<file path="config.mk">
export PLATFORM = ihp-sg13g2
export DESIGN_NAME = fft_addr_ctrl
export DESIGN_NICKNAME = d
export VERILOG_FILES = /design/src/rtl/fft_pkg.sv /design/src/rtl/fft_delay_line.sv /design/src/rtl/fft_addr_ctrl.sv
export SDC_FILE = /design/constraint.sdc
export NUM_CORES = 1
export LEC_CHECK = 0
export ABC_AREA = 1
export BUFFER_PORTS_ARGS = -buffer_cell sg13g2_buf_2
export CAP_MARGIN = 10
export CORE_MARGIN = 25
export CORE_UTILIZATION = 38
export DETAILED_ROUTE_END_ITERATION = 16
export PLACE_DENSITY = 0.63
export SYNTH_ARGS = -nofsm -noshare
export SYNTH_HDL_FRONTEND = slang
export SYNTH_SLANG_ARGS = --single-unit
</file>
<file path="constraint.sdc">
create_clock -name clk -period 1.9 [get_ports clk]
set_clock_uncertainty 0.1 [all_clocks]
set_input_delay 0.285 -clock clk [delete_from_list [all_inputs] [get_ports clk]]
set_output_delay 0.285 -clock clk [all_outputs]
set_load 0.02 [all_outputs]
</file>
<file path="src/rtl/fft_pkg.sv">
// Shared types and address helpers for the FFT sequencing controller.
package fft_pkg;

  localparam int AW = 5;

  typedef logic [AW-1:0] addr_t;
  typedef logic [AW-2:0] tw_t;

  typedef enum logic [2:0] {
    ST_IDLE  = 3'd0,
    ST_LOAD  = 3'd1,
    ST_RUN   = 3'd2,
    ST_DRAIN = 3'd3,
    ST_DONE  = 3'd4
  } state_t;

  typedef struct packed {
    addr_t a;
    addr_t b;
    tw_t   tw;
  } bfly_t;

  // Reverse the low w bits of v (upper bits of v are expected to be zero).
  function automatic addr_t bitrev(input addr_t v, input int w);
    addr_t full;
    full = {<<{v}};
    return full >> (AW - w);
  endfunction

  // Radix-2 DIT butterfly j of a stage: legs differ only in bit 'stage'.
  function automatic bfly_t bfly_addr(input addr_t stage, input addr_t j, input int w);
    addr_t one;
    addr_t span;
    addr_t low;
    bfly_t r;
    one  = {{(AW-1){1'b0}}, 1'b1};
    span = one << stage;
    low  = j & (span - one);
    r.a  = ((j >> stage) << (stage + one)) | low;
    r.b  = r.a | span;
    r.tw = tw_t'(low << (w - 1 - int'(stage)));
    return r;
  endfunction

endpackage

</file>
<file path="src/rtl/fft_delay_line.sv">
// Fixed-depth shift register carrying the read strobe and both read
// addresses forward to the memory write port.
module fft_delay_line #(
  parameter int DEPTH = 3,
  parameter int W     = 5
) (
  input  logic         clk,
  input  logic         rst,
  input  logic         valid_i,
  input  logic [W-1:0] a_i,
  input  logic [W-1:0] b_i,
  output logic         valid_o,
  output logic [W-1:0] a_o,
  output logic [W-1:0] b_o
);

  logic [DEPTH-1:0] valid_q;
  logic [W-1:0]     a_q [DEPTH];
  logic [W-1:0]     b_q [DEPTH];

  // Shift one slot per cycle; reset flushes every slot so no write escapes.
  always_ff @(posedge clk) begin
    if (rst) begin
      valid_q <= '0;
      for (int i = 0; i < DEPTH; i++) begin
        a_q[i] <= '0;
        b_q[i] <= '0;
      end
    end else begin
      valid_q[0] <= valid_i;
      a_q[0]     <= a_i;
      b_q[0]     <= b_i;
      for (int i = 1; i < DEPTH; i++) begin
        valid_q[i] <= valid_q[i-1];
        a_q[i]     <= a_q[i-1];
        b_q[i]     <= b_q[i-1];
      end
    end
  end

  assign valid_o = valid_q[DEPTH-1];
  assign a_o     = a_q[DEPTH-1];
  assign b_o     = b_q[DEPTH-1];

endmodule

</file>
<file path="src/rtl/fft_addr_ctrl.sv">
// Load/run sequencer for a ping-pong radix-2 FFT memory: bit-reversed load,
// one butterfly read per cycle, write addresses delayed to the butterfly.
module fft_addr_ctrl
  import fft_pkg::*;
#(
  parameter int ADDR_WIDTH   = AW,
  parameter int BFLY_LATENCY = 3
) (
  input  logic                  clk,
  input  logic                  rst,
  input  logic                  start,
  input  logic                  load_valid,
  output logic                  load_ready,
  output logic                  init,
  output logic                  roW,
  output logic [ADDR_WIDTH-1:0] addr_A_read,
  output logic [ADDR_WIDTH-1:0] addr_B_read,
  output logic [ADDR_WIDTH-1:0] addr_A_write,
  output logic [ADDR_WIDTH-1:0] addr_B_write,
  output logic [ADDR_WIDTH-2:0] tw_addr,
  output logic                  rd_valid,
  output logic                  wr_valid,
  output logic [ADDR_WIDTH-1:0] stage,
  output logic                  busy,
  output logic                  done,
  output logic                  result_bank
);

  localparam int N    = 1 << ADDR_WIDTH;
  localparam int HALF = N / 2;
  localparam int DW   = (BFLY_LATENCY > 1) ? $clog2(BFLY_LATENCY) : 1;

  state_t                state_q;
  logic [ADDR_WIDTH-1:0] load_cnt_q;
  logic [ADDR_WIDTH-1:0] load_addr_q;
  logic [ADDR_WIDTH-1:0] stage_q;
  logic [ADDR_WIDTH-2:0] j_q;
  logic [DW-1:0]         drain_q;
  logic [ADDR_WIDTH-1:0] a_rd_q;
  logic [ADDR_WIDTH-1:0] b_rd_q;
  logic [ADDR_WIDTH-2:0] tw_q;
  logic                  init_q;
  logic                  row_q;
  logic                  load_ready_q;
  logic                  rd_valid_q;
  logic                  busy_q;
  logic                  done_q;
  logic                  result_bank_q;

  logic [ADDR_WIDTH-1:0] load_nxt_d;
  logic [ADDR_WIDTH-1:0] iss_stage_d;
  logic [ADDR_WIDTH-2:0] iss_j_d;
  bfly_t                 bf_d;

  logic                  dl_valid_s;
  logic [ADDR_WIDTH-1:0] dl_a_s;
  logic [ADDR_WIDTH-1:0] dl_b_s;

  // Butterfly that would be issued on the next edge, for whichever transition occurs.
  always_comb begin
    load_nxt_d  = load_cnt_q + 1'b1;
    iss_stage_d = '0;
    iss_j_d     = '0;
    case (state_q)
      ST_RUN: begin
        iss_stage_d = stage_q;
        iss_j_d     = j_q + 1'b1;
      end
      ST_DRAIN: begin
        iss_stage_d = stage_q + 1'b1;
      end
      default: begin
        iss_stage_d = '0;
      end
    endcase
    bf_d = bfly_addr(iss_stage_d, {1'b0, iss_j_d}, ADDR_WIDTH);
  end

  // Sequencer FSM; every output is a register updated with the state.
  always_ff @(posedge clk) begin
    if (rst) begin
      state_q       <= ST_IDLE;
      load_cnt_q    <= '0;
      load_addr_q   <= '0;
      stage_q       <= '0;
      j_q           <= '0;
      drain_q       <= '0;
      a_rd_q        <= '0;
      b_rd_q        <= '0;
      tw_q          <= '0;
      init_q        <= 1'b1;
      row_q         <= 1'b0;
      load_ready_q  <= 1'b0;
      rd_valid_q    <= 1'b0;
      busy_q        <= 1'b0;
      done_q        <= 1'b0;
      result_bank_q <= 1'b0;
    end else begin
      done_q <= 1'b0;
      case (state_q)
        ST_IDLE: begin
          if (start) begin
            state_q      <= ST_LOAD;
            init_q       <= 1'b0;
            load_ready_q <= 1'b1;
            busy_q       <= 1'b1;
            load_cnt_q   <= '0;
            load_addr_q  <= '0;
            stage_q      <= '0;
            row_q        <= 1'b0;
          end
        end
        ST_LOAD: begin
          if (load_valid) begin
            if (load_cnt_q == ADDR_WIDTH'(N - 1)) begin
              state_q      <= ST_RUN;
              init_q       <= 1'b1;
              load_ready_q <= 1'b0;
              row_q        <= 1'b0;
              stage_q      <= '0;
              j_q          <= '0;
              rd_valid_q   <= 1'b1;
              a_rd_q       <= bf_d.a;
              b_rd_q       <= bf_d.b;
              tw_q         <= bf_d.tw;
            end else begin
              load_cnt_q  <= load_nxt_d;
              load_addr_q <= bitrev(load_nxt_d, ADDR_WIDTH);
            end
          end
        end
        ST_RUN: begin
          if (j_q == (ADDR_WIDTH-1)'(HALF - 1)) begin
            state_q    <= ST_DRAIN;
            rd_valid_q <= 1'b0;
            drain_q    <= '0;
          end else begin
            j_q    <= iss_j_d;
            a_rd_q <= bf_d.a;
            b_rd_q <= bf_d.b;
            tw_q   <= bf_d.tw;
          end
        end
        ST_DRAIN: begin
          // Bank swap only once the last write of the stage has left the pipe.
          if (drain_q == DW'(BFLY_LATENCY - 1)) begin
            if (stage_q == ADDR_WIDTH'(ADDR_WIDTH - 1)) begin
              state_q       <= ST_DONE;
              result_bank_q <= row_q;
              busy_q        <= 1'b0;
              done_q        <= 1'b1;
            end else begin
              state_q    <= ST_RUN;
              stage_q    <= iss_stage_d;
              row_q      <= ~row_q;
              j_q        <= '0;
              rd_valid_q <= 1'b1;
              a_rd_q     <= bf_d.a;
              b_rd_q     <= bf_d.b;
              tw_q       <= bf_d.tw;
            end
          end else begin
            drain_q <= drain_q + 1'b1;
          end
        end
        ST_DONE: begin
          state_q <= ST_IDLE;
        end
        default: begin
          state_q <= ST_IDLE;
        end
      endcase
    end
  end

  fft_delay_line #(
    .DEPTH (BFLY_LATENCY),
    .W     (ADDR_WIDTH)
  ) u_delay (
    .clk     (clk),
    .rst     (rst),
    .valid_i (rd_valid_q),
    .a_i     (a_rd_q),
    .b_i     (b_rd_q),
    .valid_o (dl_valid_s),
    .a_o     (dl_a_s),
    .b_o     (dl_b_s)
  );

  assign load_ready   = load_ready_q;
  assign init         = init_q;
  assign roW          = row_q;
  assign addr_A_read  = a_rd_q;
  assign addr_B_read  = b_rd_q;
  assign addr_A_write = init_q ? dl_a_s : load_addr_q;
  assign addr_B_write = dl_b_s;
  assign tw_addr      = tw_q;
  assign rd_valid     = rd_valid_q;
  assign wr_valid     = dl_valid_s;
  assign stage        = stage_q;
  assign busy         = busy_q;
  assign done         = done_q;
  assign result_bank  = result_bank_q;

endmodule

</file>
# ---- Yosys cells after proc, flatten, opt, wreduce, memory -nomap -nowiden
# Memories as Yosys holds them, arrays and structs flattened.
# Index checks and enable logic that the tools add are counted.
dict set report word_totals {
  reg_bits 48
  output_inout_bits 37
  n_memories 2
  ram_bits 30
  word_cells 152
}
dict set report classes {
  add_sub_neg 7
  n_shift 4
  n_bitwise 12
  eq_ne 17
  n_reduce_logical 16
  n_mux 77
}
# memory words word_bits rd rd_clocked_by_memory_dff wr line
set memory_table {}
lappend memory_table {u_delay.a_q 3 5 3 0 3 fft_delay_line.sv:18} ;# logic [W-1:0] a_q [DEPTH];
lappend memory_table {u_delay.b_q 3 5 3 0 3 fft_delay_line.sv:19} ;# logic [W-1:0] b_q [DEPTH];
# cell count
set ops {}
lappend ops {{$mux 5} 26}
lappend ops {{$pmux 5 s3} 3}
lappend ops {{$mux 4} 11}
lappend ops {{$shl 5x32->4} 1}
lappend ops {{$pmux 5 s2} 3}
lappend ops {{$pmux 4 s3} 2}
lappend ops {{$ne 2x2->1 const B} 10}
lappend ops {{$mux 3} 6}
lappend ops {{$reduce_and 6->1} 3}
lappend ops {{$mux 1} 17}
lappend ops {{$add 5x1->5 const B} 3}
lappend ops {{$pmux 3 s4} 1}
lappend ops {{$reduce_and 4->1} 3}
lappend ops {{$or 5x5->5} 2}
lappend ops {{$eq 3x2->1 const B} 2}
lappend ops {{$or 1x1->1} 6}
lappend ops {{$pmux 1 s2} 3}
lappend ops {{$pmux 1 s3} 2}
lappend ops {{$reduce_and 3->1} 2}
lappend ops {{$reduce_bool 2->1} 3}
lappend ops {{$reduce_bool 3->1} 2}
lappend ops {{$sub 3x5->6 const A} 1}
lappend ops {{$and 4x5->5} 1}
lappend ops {{$eq 5x3->1 const B} 1}
lappend ops {{16 further kinds} 19}

# ---- Depth between registers and ports, before layout
# Gate-level depths: netlist of the first run.
dict set report logic_depth {
  ltp_word 10
  ltp_mapped 15
}

# ---- Hierarchy
# A second synthesis of the first run with hierarchy kept.
dict set report unflattened {
  cells_unflattened 438
  hier_area_um2 6776.8
}
# mod instances cells_per_inst seq_area_each_um2 area_per_inst_um2
set by_module_without_submodules {}
lappend by_module_without_submodules {fft_addr_ctrl 1 324 1959.6 4370.9}
lappend by_module_without_submodules {fft_delay_line 1 114 1616.6 2405.9}

# ---- Worst setup path before layout of the first run
# Ideal clock, no wire load.
dict set report synth_path {
  kind {reg-to-reg}
  from {reg stage_q[0] (netlist: stage[0])}
  to {reg tw_q[2] (netlist: tw_addr[2])}
  path_stages_with_launch 13
  setup_slack_ns 0.495
  synth_period_minus_slack_ns 1.405
  t_arrival_ns 1.181
  required_ns 1.676
  setup_ns 0.124
  path_cell_list {dfrbpq_1 > nand2_2 > nor2b_2 > nand2_1 > nor2b_2 > nor2b_2 > nand2_2 > a21oi_1 > nor2b_1 > nor2_1 > nand2_1 > nand2_1 > a21oi_2}
}
dict set report synth_between {
  elab_chain_len 9
}
# element line
set synth_rtl {}
lappend synth_rtl {{start, declared} fft_addr_ctrl.sv:36} ;# logic [ADDR_WIDTH-1:0] stage_q;
lappend synth_rtl {{start signal, assigned} fft_addr_ctrl.sv:154} ;# stage_q <= iss_stage_d;
lappend synth_rtl {{$add 5x1->5} fft_addr_ctrl.sv:70} ;# iss_stage_d = stage_q + 1'b1;
lappend synth_rtl {{$pmux 5 s2} fft_addr_ctrl.sv:64} ;# case (state_q)
lappend synth_rtl {{$shl 1x5->5} fft_pkg.sv:37} ;# span = one << stage;
lappend synth_rtl {{$sub 5x1->5} fft_pkg.sv:38} ;# low = j & (span - one);
lappend synth_rtl {{$and 4x5->5} fft_pkg.sv:38}
lappend synth_rtl {{$shl 5x32->4} fft_pkg.sv:41} ;# r.tw = tw_t'(low << (w - 1 - int'(stage)));
lappend synth_rtl {{$mux 4, on equally long branches} {fft_addr_ctrl.sv:147, fft_addr_ctrl.sv:115}}
lappend synth_rtl {{$mux 4, on equally long branches} {fft_addr_ctrl.sv:146, fft_addr_ctrl.sv:114}}
lappend synth_rtl {{$pmux 4 s3} fft_addr_ctrl.sv:100} ;# case (state_q)
lappend synth_rtl {{end signal, assigned} fft_addr_ctrl.sv:125} ;# tw_q <= bf_d.tw;
lappend synth_rtl {{end signal, assigned} fft_addr_ctrl.sv:141} ;# tw_q <= bf_d.tw;
lappend synth_rtl {{end signal, assigned} fft_addr_ctrl.sv:160} ;# tw_q <= bf_d.tw;
lappend synth_rtl {{end, declared} fft_addr_ctrl.sv:41} ;# logic [ADDR_WIDTH-2:0] tw_q;
# Parallel ways exist; a longest one is shown, timed or not. The select of a mux whose other input is x is not followed.
# A chain may end at the register's enable or synchronous reset.

# ---- Final worst setup path of the first run
dict set report layout_path {
  from {reg stage_q[0] (netlist: stage[0])}
  to {reg tw_q[3] (netlist: tw_addr[3])}
}
# Same word-level chain as after synthesis.

==> impl_metrics.toml, run 1 <==
[outcome]
run_status = "finished, violations left"
violations = "fanout limit"

[clocking]
post_cts_resized = 0
cts.sinks = 73
cts_inserted_buffers = 17
cts.reportedPaths.clkPinSlew_ns = 0.03
postCtsHoldBufs = 0
cts.path.max_buffers = 2
cts_tree = "built"
cts_setup_buffers = 0
clock_latency_ns = 0.33
clockRootBuffer = "buf_4"
htreeDepth = 4

[critical_path]
cp_slowest_cell = "dfrbpq_1"
crit_arrival_ns = 1.69
worstPathCellList = "nand2_2 -> nor2b_2 -> nand2_1 -> nor2b_2 -> nor2b_2 -> nand2_2 -> nor2_1 -> nand2_1 -> nand3_1 -> nand2_1 -> nand3_1 -> a21oi_1"
required_ns = 2.01
start_kind = "register"
critPathMaxStageDelay_ns = 0.26
timing.critical_path.fanout_max = 7
crit_type = "register to register"
endpoint_kind = "register"

[pwr]
seqPwrFrac_pct = 53.4
switching_power_mw = 1.39
p_per_area_nw_per_um2 = 664
irDropWorstVdd_mv = 8.97
switching_share_pct = 27.6
power_frac_comb_pct = 25.7
clkPwrFrac_pct = 20.9
p_leak_nw = 550
p_int_mw = 3.66

[timing]
fin_ws_ns = 0.317
period_needed_ns = 1.58
grt_setup_unrepaired = "no"
hold_viol = 0
fanout_violations = 1
slew_violations = 0
worstMarginPinSlew_ns = 0.236
fmax_mhz = 632
setup_viol = 0
post-route-period-util_pct = 83.3
relSlewSlack_pct = 90.6
finalSetupTns_ns = 0

[grt]
grt_usage_pct = 4.81
metal2_usage_pct = 12.7
grt.busiest_layer = "Metal2"
gr-total-overflow = 0
grt_pass1_wl_um = 17300
metal3_usage_pct = 7.15
grt_antenna_before_repair = 0
grtUsagemetal4_pct = 0
grt_max_degree = 17
grt_pass1_vias = 2842

[layout]
antenna_cells = 0
drive_gt1_share_pct = 18.0
syn2layout_area_growth_pct = 20.7
nets = 527
utilization_pct = 47.6
nFillCells = 989
layout_common_cells = "73 x dfrbpq_1, 73 x tiehi, 50 x nand2_1"

[synth]
ys_types = 27
synth_area_leaders = "dfrbpq_1 57%, a21oi_1 5.9%, nand2_1 5.8%"
yosysWarnings = 3
syn_avg_cell_area_sq_um = 16.1
syn_area_sq_um = 6300
synthCells = 392
yosys.area.top_type_share_pct = 56.8
ys_seq_elements = 73
ys_seq_area_share_pct = 56.8
synth.largest_area_cell = "dfrbpq_1"

[die]
initial_utilization_pct = 39.4
dieWidth_um = 179
tap_cells = 0
fp-row-count = 33
die-height_um = 179
core_sq_um = 16000
ios = 41
die_area_sq_um = 31900

[placed_design]
place_congestion = 0.520
dp_hpwl_um = 8470
post-place-ws_ns = 0.322
port_buffers = 40

[routing]
antenna_left = 0
drtIter0Drc = 152
drtPass1Iterations = 4
vias = 2722
wl_per_cell_um = 20.3
finalWirelength_um = 10700
via_per_inst = 5.16
route.detailed.drc = 0

[run]
cap_violations = 0

[worst_hold_path]
hold_class = "input port to register"
==> stage by stage <==
step | cells | hold WS (ns) | area (sq um) | power (mW)
floorplan | 464 | 0.146 | 6820 | 3.60
global placement | 504 | 0.148 | 7170 | 4.01
detailed placement | 504 | 0.148 | 7170 | 4.03
CTS | 528 | 0.123 | 7600 | 5.11
global route | 528 | 0.154 | 7600 | 5.35
finish | 528 | 0.139 | 7600 | 5.05
==> state kept, by name (all words and copies together) (netlist names), 2 cells and up <==
name / count
u_delay.b_q: 15
u_delay.a_q: 15
j_q: 4
state_q: 3
stage: 5
addr_A_read: 5
tw_addr: 4
drain_q: 2
load_cnt_q: 4
u_delay.valid_q: 3
addr_B_read: 5
==> worst paths after layout <==
path	startpoint	to	slack (ns)	depth (start not counted)
setup / recovery	stage[0]	tw_addr[3]	0.32	12
hold / removal	rst	stage[3]	0.14	4
setup reg to reg	stage[0]	tw_addr[3]	0.32	12
hold reg to reg	u_delay.b_q[0][7]	u_delay.b_q[0][12]	0.16	1
==> cells by family (layout without fill, tap and decap cells) <==
group / count (synthesis) / in the layout / share of synthesized area [%]
buf+inv: 59 / 123 / 6.08
compound gates: 73 / 73 / 11.1
mux: 2 / 2 / 0.576
flops: 73 / 73 / 56.8
other cells: 1 / 73 / 0.115
simple gates: 184 / 184 / 25.3
==> layer usage <==
layer   up-vias  share of wire [%]  routed length (um)
Metal4        0                1.9                 201
Metal3       50                 41                4400
Metal2     1157                 57                6130
Metal1     1515                  -                   -
Metal5        -                  0                   0
==> cell usage after synthesis <==
cell,instances
nand4_1,2
tiehi,1
nand2_2,10
nor2_2,11
a21oi_2,3
inv_2,4
buf_2,1
mux2_1,2
a21o_1,2
nor2_1,34
o21ai_1,24
a221oi_1,3
dfrbpq_1,73
nand3_1,21
buf_1,14
inv_1,36
buf_4,1
nor2b_1,35
inv_4,3
nand2_1,50
a21oi_1,41
nand2b_2,1
nor2b_2,5
nor3_1,9
nor3_2,1
nand2b_1,4
and3_1,1
==> worst max-delay path: cells and delay by family, from the launching register on <==
family / cells / cell delay, ns
DFF: 1 / 0.26
AOI/OAI and AO/OA: 1 / 0.07
and+or+nand+nor: 11 / 1.04
==> power groups by stage <==
stage          combinational (mW)  sequential [mW]  clock, mW
6_report                     1.30             2.70       1.05
5_1_grt                      1.46             2.73       1.15
4_1_cts                      1.31             2.71       1.09
3_5_place_dp                 1.31             2.73          0
3_3_place_gp                 1.29             2.72          0
2_1_floorplan               0.812             2.79          0
==> cell type report <==
class                      count  area [sq um]  area share (%)
inverter                      43           258            3.39
clock inverter                 7          38.1           0.501
sequential                    73          3580            47.0
clock buffer                  17           392            5.15
timing repair buffer          56           479            6.30
multi-input combinational    259          2330            30.7
tie                           73           530            6.97
Note: power is estimated with default switching activity, not from simulation.
==> run 2, diff against run 1 <==
==> constraint.sdc (replaced) <==
create_clock -name clk -period 1.52 [get_ports clk]
set_clock_uncertainty 0.1 [all_clocks]
set_input_delay 0.228 -clock clk [delete_from_list [all_inputs] [get_ports clk]]
set_output_delay 0.228 -clock clk [all_outputs]
set_load 0.02 [all_outputs]
==> run 2 against run 1 <==
  * The flow still finishes with violations (fanout limit)
  * Non-clock buffer count up 74
  * Sequential cell count is the same
  * Sequential power grew 25%
  * Power is 33% higher
  * Critical endpoint unchanged
  * Largest power group unchanged
  * Highest routed layer unchanged
==> impl_metrics.toml, run 2 (synthesized netlist as in run 1, its figures left out) <==
[outcome]
run_status = "finished, violations left"
violations = "fanout limit"

[layout]
antenna_cells = 0
layout_commonest_cell = "buf_1"
drive_gt1_share_pct = 22.4
syn2layout_area_growth_pct = 31.8
reg_top3 = "u_delay.a_q (15), u_delay.b_q (15)"
utilization_pct = 51.9
nets = 601
instances_no_fill = 602
layout_common_cells = "82 x buf_1, 73 x tiehi, 65 x dfrbpq_1"

[run]
cap_violations = 0

[critical_path]
rr_worst_depth = 12
endpoint_kind = "register"
crit_type = "register to register"
r2r-start = "state_q[0]"
reg2reg_to = "tw_addr[3]"
crit_arrival_ns = 1.59
required_ns = 1.62
rrSetupSlack_ns = 0.03
start_kind = "register"
timing.critical_path.fanout_max = 6

[timing]
slew_violations = 0
post-route-period-util_pct = 97.8
fanout_violations = 1
hold_ws_ns = 0.153
relSlewSlack_pct = 87.8
worstMarginPinSlew_ns = 0.306
setup_viol = 0
hold_viol = 0
finalSetupTns_ns = 0
fmax_mhz = 673
grt_setup_unrepaired = "yes"
period_needed_ns = 1.49

[clocking]
cts_inserted_buffers = 17
cts.sinks = 73
cts_tree = "built"
htreeDepth = 4
clock_latency_ns = 0.33
cts.path.max_buffers = 2
cts.reportedPaths.clkPinSlew_ns = 0.03
clockRootBuffer = "buf_4"

[worst_hold_path]
hold_start = "u_delay.b_q[0][5]"
holdPathStages = 1
whs_endpoint = "u_delay.b_q[0][10]"
hold_class = "register to register"

[die]
core_sq_um = 16000
die_area_sq_um = 31900
die-height_um = 179
fp-row-count = 33
initial_utilization_pct = 39.4
ios = 41
dieWidth_um = 179
tap_cells = 0

[pwr]
irDropWorstVdd_mv = 8.06
p_per_area_nw_per_um2 = 808
p_leak_nw = 517

[routing]
wl_per_cell_um = 19.0
drtIter0Drc = 206
antenna_left = 0
via_per_inst = 4.95
drtPass1Iterations = 4
route.detailed.drc = 0
finalWirelength_um = 11500
vias = 2978

[grt]
grt_antenna_before_repair = 0
grt_pass1_vias = 2893
grt_max_degree = 17
grt_pass1_wl_um = 17500
gr-total-overflow = 0
grt_usage_pct = 4.85

[placed_design]
port_buffers = 40
dp_hpwl_um = 8540
place_congestion = 0.518
dpl.cell_count = 541
==> run 2: cell types whose count changed in the layout (fill, tap and decap cells not counted), moves of 6 or more <==
cell      change
dfrbpq_2      +8
nand2_1      -12
buf_1        +66
dfrbpq_1      -8
nor2_2        +6
nor2_1        -6
nand2_2      +12
==> run 2: repair_timing <==
action                     CTS  global route
setup buffers                0            36
hold buffers                 1             0
resized for setup            3            38
setup endpoints to repair    9            22
hold endpoints to repair     1             0
pin swaps                    0            18
cloned                       0             0
==> run 2: worst max-delay path by stage <==
stage                    start        endpoint  slack (ns)  cells past startpoint
floorplan             stage[0]      tw_addr[2]        0.11                     12
global route        state_q[0]      tw_addr[3]       -0.09                     15
global placement    state_q[0]  addr_B_read[0]       -0.02                     10
finish              state_q[0]      tw_addr[3]        0.03                     12
CTS                 state_q[0]      tw_addr[3]       0.006                     12
detailed placement  state_q[0]      tw_addr[3]       -0.04                     12
==> run 2: critical path, stage by stage, from the launching register on <==
cell	delay [ns]
dfrbpq_2	0.22
nor2_2	0.06
nand2_2	0.09
buf_1	0.09
nor2_1	0.03
nand2b_2	0.15
buf_1	0.10
a21oi_2	0.08
buf_2	0.10
nand3_1	0.08
nand2_1	0.06
nand3_1	0.10
a21oi_1	0.09
==> run 2: power by group <==
part           switching (mW)  internal [mW]  total [mW]
clock                   0.517          0.806        1.32
combinational            1.17          0.836        2.01
sequential              0.188           3.19        3.38
total                    1.88           4.83        6.71
==> run 2: stage by stage <==
step	instance area, sq um	setup WS, ns	power [mW]
finish	8300	0.0334	6.71
global route	8300	-0.0852	7.09
CTS	7900	0.00582	6.52
detailed placement	7440	-0.0360	5.16
global placement	7440	-0.0179	5.14
floorplan	6820	0.115	4.51
==> run 2: area by class of cell <==
class	count	area, sq um
fill	946	7680
timing repair buffer	130	1060
multi-input combinational	259	2430
clock inverter	7	38.1
tie	73	530
clock buffer	17	392
inverter	43	267
sequential	73	3590
==> run 2: per-layer routing <==
layer	global-route usage, %	wire, um
Metal5	0	0
Metal4	0	192
Metal3	7.45	4670
Metal2	12.5	6600
==> run 3, diff against run 2 <==
--- a/config.mk
+++ b/config.mk
@@ -5,7 +5,6 @@
 export SDC_FILE = /design/constraint.sdc
 export NUM_CORES = 1
 export LEC_CHECK = 0
-export ABC_AREA = 1
 export BUFFER_PORTS_ARGS = -buffer_cell sg13g2_buf_2
 export CAP_MARGIN = 10
 export CORE_MARGIN = 25
==> run 3 against run 2 <==
  * The run still ends with fanout limit unresolved
  * First-iteration DRC count shrank 12%
  * Worst setup slack improved by 0.065 ns
  * Clock power is essentially flat
  * Die area increased by 2.1%
  * Design area decreased by 4.0%
  * Sequential power down 20%
  * Sequential cell count unchanged
  * Non-clock buffer count decreased by 37
  * Wire length rose by 0.96%
  * Final cell count down 9.8%
  * Fmax up 4.6%
  * Clock-buffer cell count did not move
==> impl_metrics.toml, run 3 <==
[grt]
grt_antenna_before_repair = 0
grt_pass1_vias = 2944
gr-total-overflow = 0
grt_usage_pct = 4.95
grt_pass1_wl_um = 18600
grt_max_degree = 17

[die]
dieWidth_um = 181
die-height_um = 181
die_area_sq_um = 32600
core_sq_um = 16700
ios = 41
initial_utilization_pct = 38.8
fp-row-count = 34
tap_cells = 0

[routing]
wl_per_cell_um = 21.3
antenna_left = 0
drtPass1Iterations = 4
drtIter0Drc = 182
vias = 2954
finalWirelength_um = 11600
via_per_inst = 5.44
route.detailed.drc = 0

[synth]
synth_most_common_cell = "dfrbpq_1"
ys_seq_elements = 73
syn_avg_cell_area_sq_um = 17.1
yosysWarnings = 3
syn_area_sq_um = 6480
synthFlopType = "dfrbpq_1"
synth.largest_area_cell = "dfrbpq_1"
ys_seq_area_share_pct = 55.2
yosys.area.top_type_share_pct = 55.2
synth_area_leaders = "dfrbpq_1 55%, nor2b_1 6.3%, a21oi_1 4.5%"
ys_types = 40
synthCells = 379
synth_common_cells = "73 x dfrbpq_1, 45 x nor2b_1, 38 x nor2_1, 32 x a21oi_1, 28 x o21ai_1"

[timing]
fin_ws_ns = 0.0982
hold_viol = 0
grt_setup_unrepaired = "no"
slew_violations = 0
setup_viol = 0
period_needed_ns = 1.42
fanout_violations = 1
fmax_mhz = 703
post-route-period-util_pct = 93.5
finalSetupTns_ns = 0
worstMarginPinSlew_ns = 0.233
hold_ws_ns = 0.0110
relSlewSlack_pct = 90.7

[pwr]
irDropWorstVdd_mv = 8.44
finalPower_mw = 4.35
p_per_area_nw_per_um2 = 545
p_leak_nw = 575

[placed_design]
dp_hpwl_um = 9010
post-place-ws_ns = 0.00790
port_buffers = 40
place_congestion = 0.499

[critical_path]
crit_type = "register to register"
timing.critical_path.fanout_max = 5
start_kind = "register"
crit_arrival_ns = 1.54
required_ns = 1.64
endpoint_kind = "register"

[layout]
reg_top3 = "u_delay.a_q (15), u_delay.b_q (15)"
layout_common_cells = "73 x tiehi, 72 x dfrbpq_1, 46 x buf_1"
syn2layout_area_growth_pct = 22.9
utilization_pct = 47.7
drive_gt1_share_pct = 14.2
nets = 542
layout_commonest_cell = "tiehi"
antenna_cells = 0

[clocking]
cts_inserted_buffers = 17
cts_tree = "built"
cts.reportedPaths.clkPinSlew_ns = 0.03
clock_latency_ns = 0.34
cts.sinks = 73
cts.path.max_buffers = 2
clockRootBuffer = "buf_4"
htreeDepth = 4

[outcome]
run_status = "finished, violations left"
violations = "fanout limit"

[worst_hold_path]
hold_class = "input port to register"

[run]
cap_violations = 0
## run 3: cell types whose count changed after synthesis, sizes merged, moves of 5 or more
cell	delta
nand2	-31
nand3	-9
mux2	+6
a22oi	+9
nor4	+5
a21oi	-10
buf	+9
nand4	+8
inv	-32
nor2b	+7
nor2	-6
and2	+5
## run 3: through the flow
stage,std cells,area [sq um]
after global routing,543,7970
after global placement,513,7460
after CTS,537,7890
after detailed placement,513,7460
final,543,7970
after floorplan,451,7010
## run 3: layout make-up
type / count / area (sq um)
multi-input cells: 269 / 2570
tie cells: 73 / 530
clock buffers: 17 / 392
fillers: 1031 / 8750
clock inverters: 7 / 38.1
flip-flops and latches: 73 / 3580
inverters: 11 / 61.7
repair buffers: 93 / 795
## run 3: cell families after synthesis
group	count (synthesis)	share of synthesized area, %
simple gates	178	24.6
compound gates	79	12.0
flops	73	55.2
buf+inv	36	5.04
mux	8	2.27
xor+xnor	4	0.895
other cells	1	0.112
## run 3: critical path, cell delays in order (launching register included)
cell      delay (ns)
dfrbpq_1        0.18
and4_1          0.19
nand4_1         0.19
and3_2          0.17
or3_1           0.20
buf_4           0.12
a22oi_1         0.08
a21oi_1         0.07
## run 3: report_power, final
group / internal [mW] / switching (mW)
clock: 0.807 / 0.523
sequential: 2.67 / 0.0270
combinational: 0.127 / 0.191
total: 3.60 / 0.741
## run 3: worst paths after layout
kind / start / end / slack [ns] / cells past startpoint
worst max register to register: load_cnt_q[1] / tw_addr[1] / 0.1 / 7
worst min register to register: u_delay.a_q[0][0] / u_delay.a_q[0][5] / 0.15 / 1
worst min-delay path: rst / u_delay.valid_q[0] / 0.01 / 2
worst max-delay path: load_cnt_q[1] / tw_addr[1] / 0.1 / 7
## run 3: timing repair
item | in CTS | in global routing
gates resized for setup | 0 | 4
hold endpoints to repair | 0 | 0
setup buffers | 0 | 6
pin swaps | 1 | 6
setup endpoints to repair | 1 | 16
hold buffers | 0 | 0
## run 3: per-layer routing
layer   share of wire, %  wire length (um)  up-vias  track usage [%]
Metal2                56              6520     1283             13.0
Metal4               2.4               283        3                0
Metal3                41              4750       69             7.39
Metal5              0.10                12        -                0
Metal1                 -                 -     1599                -
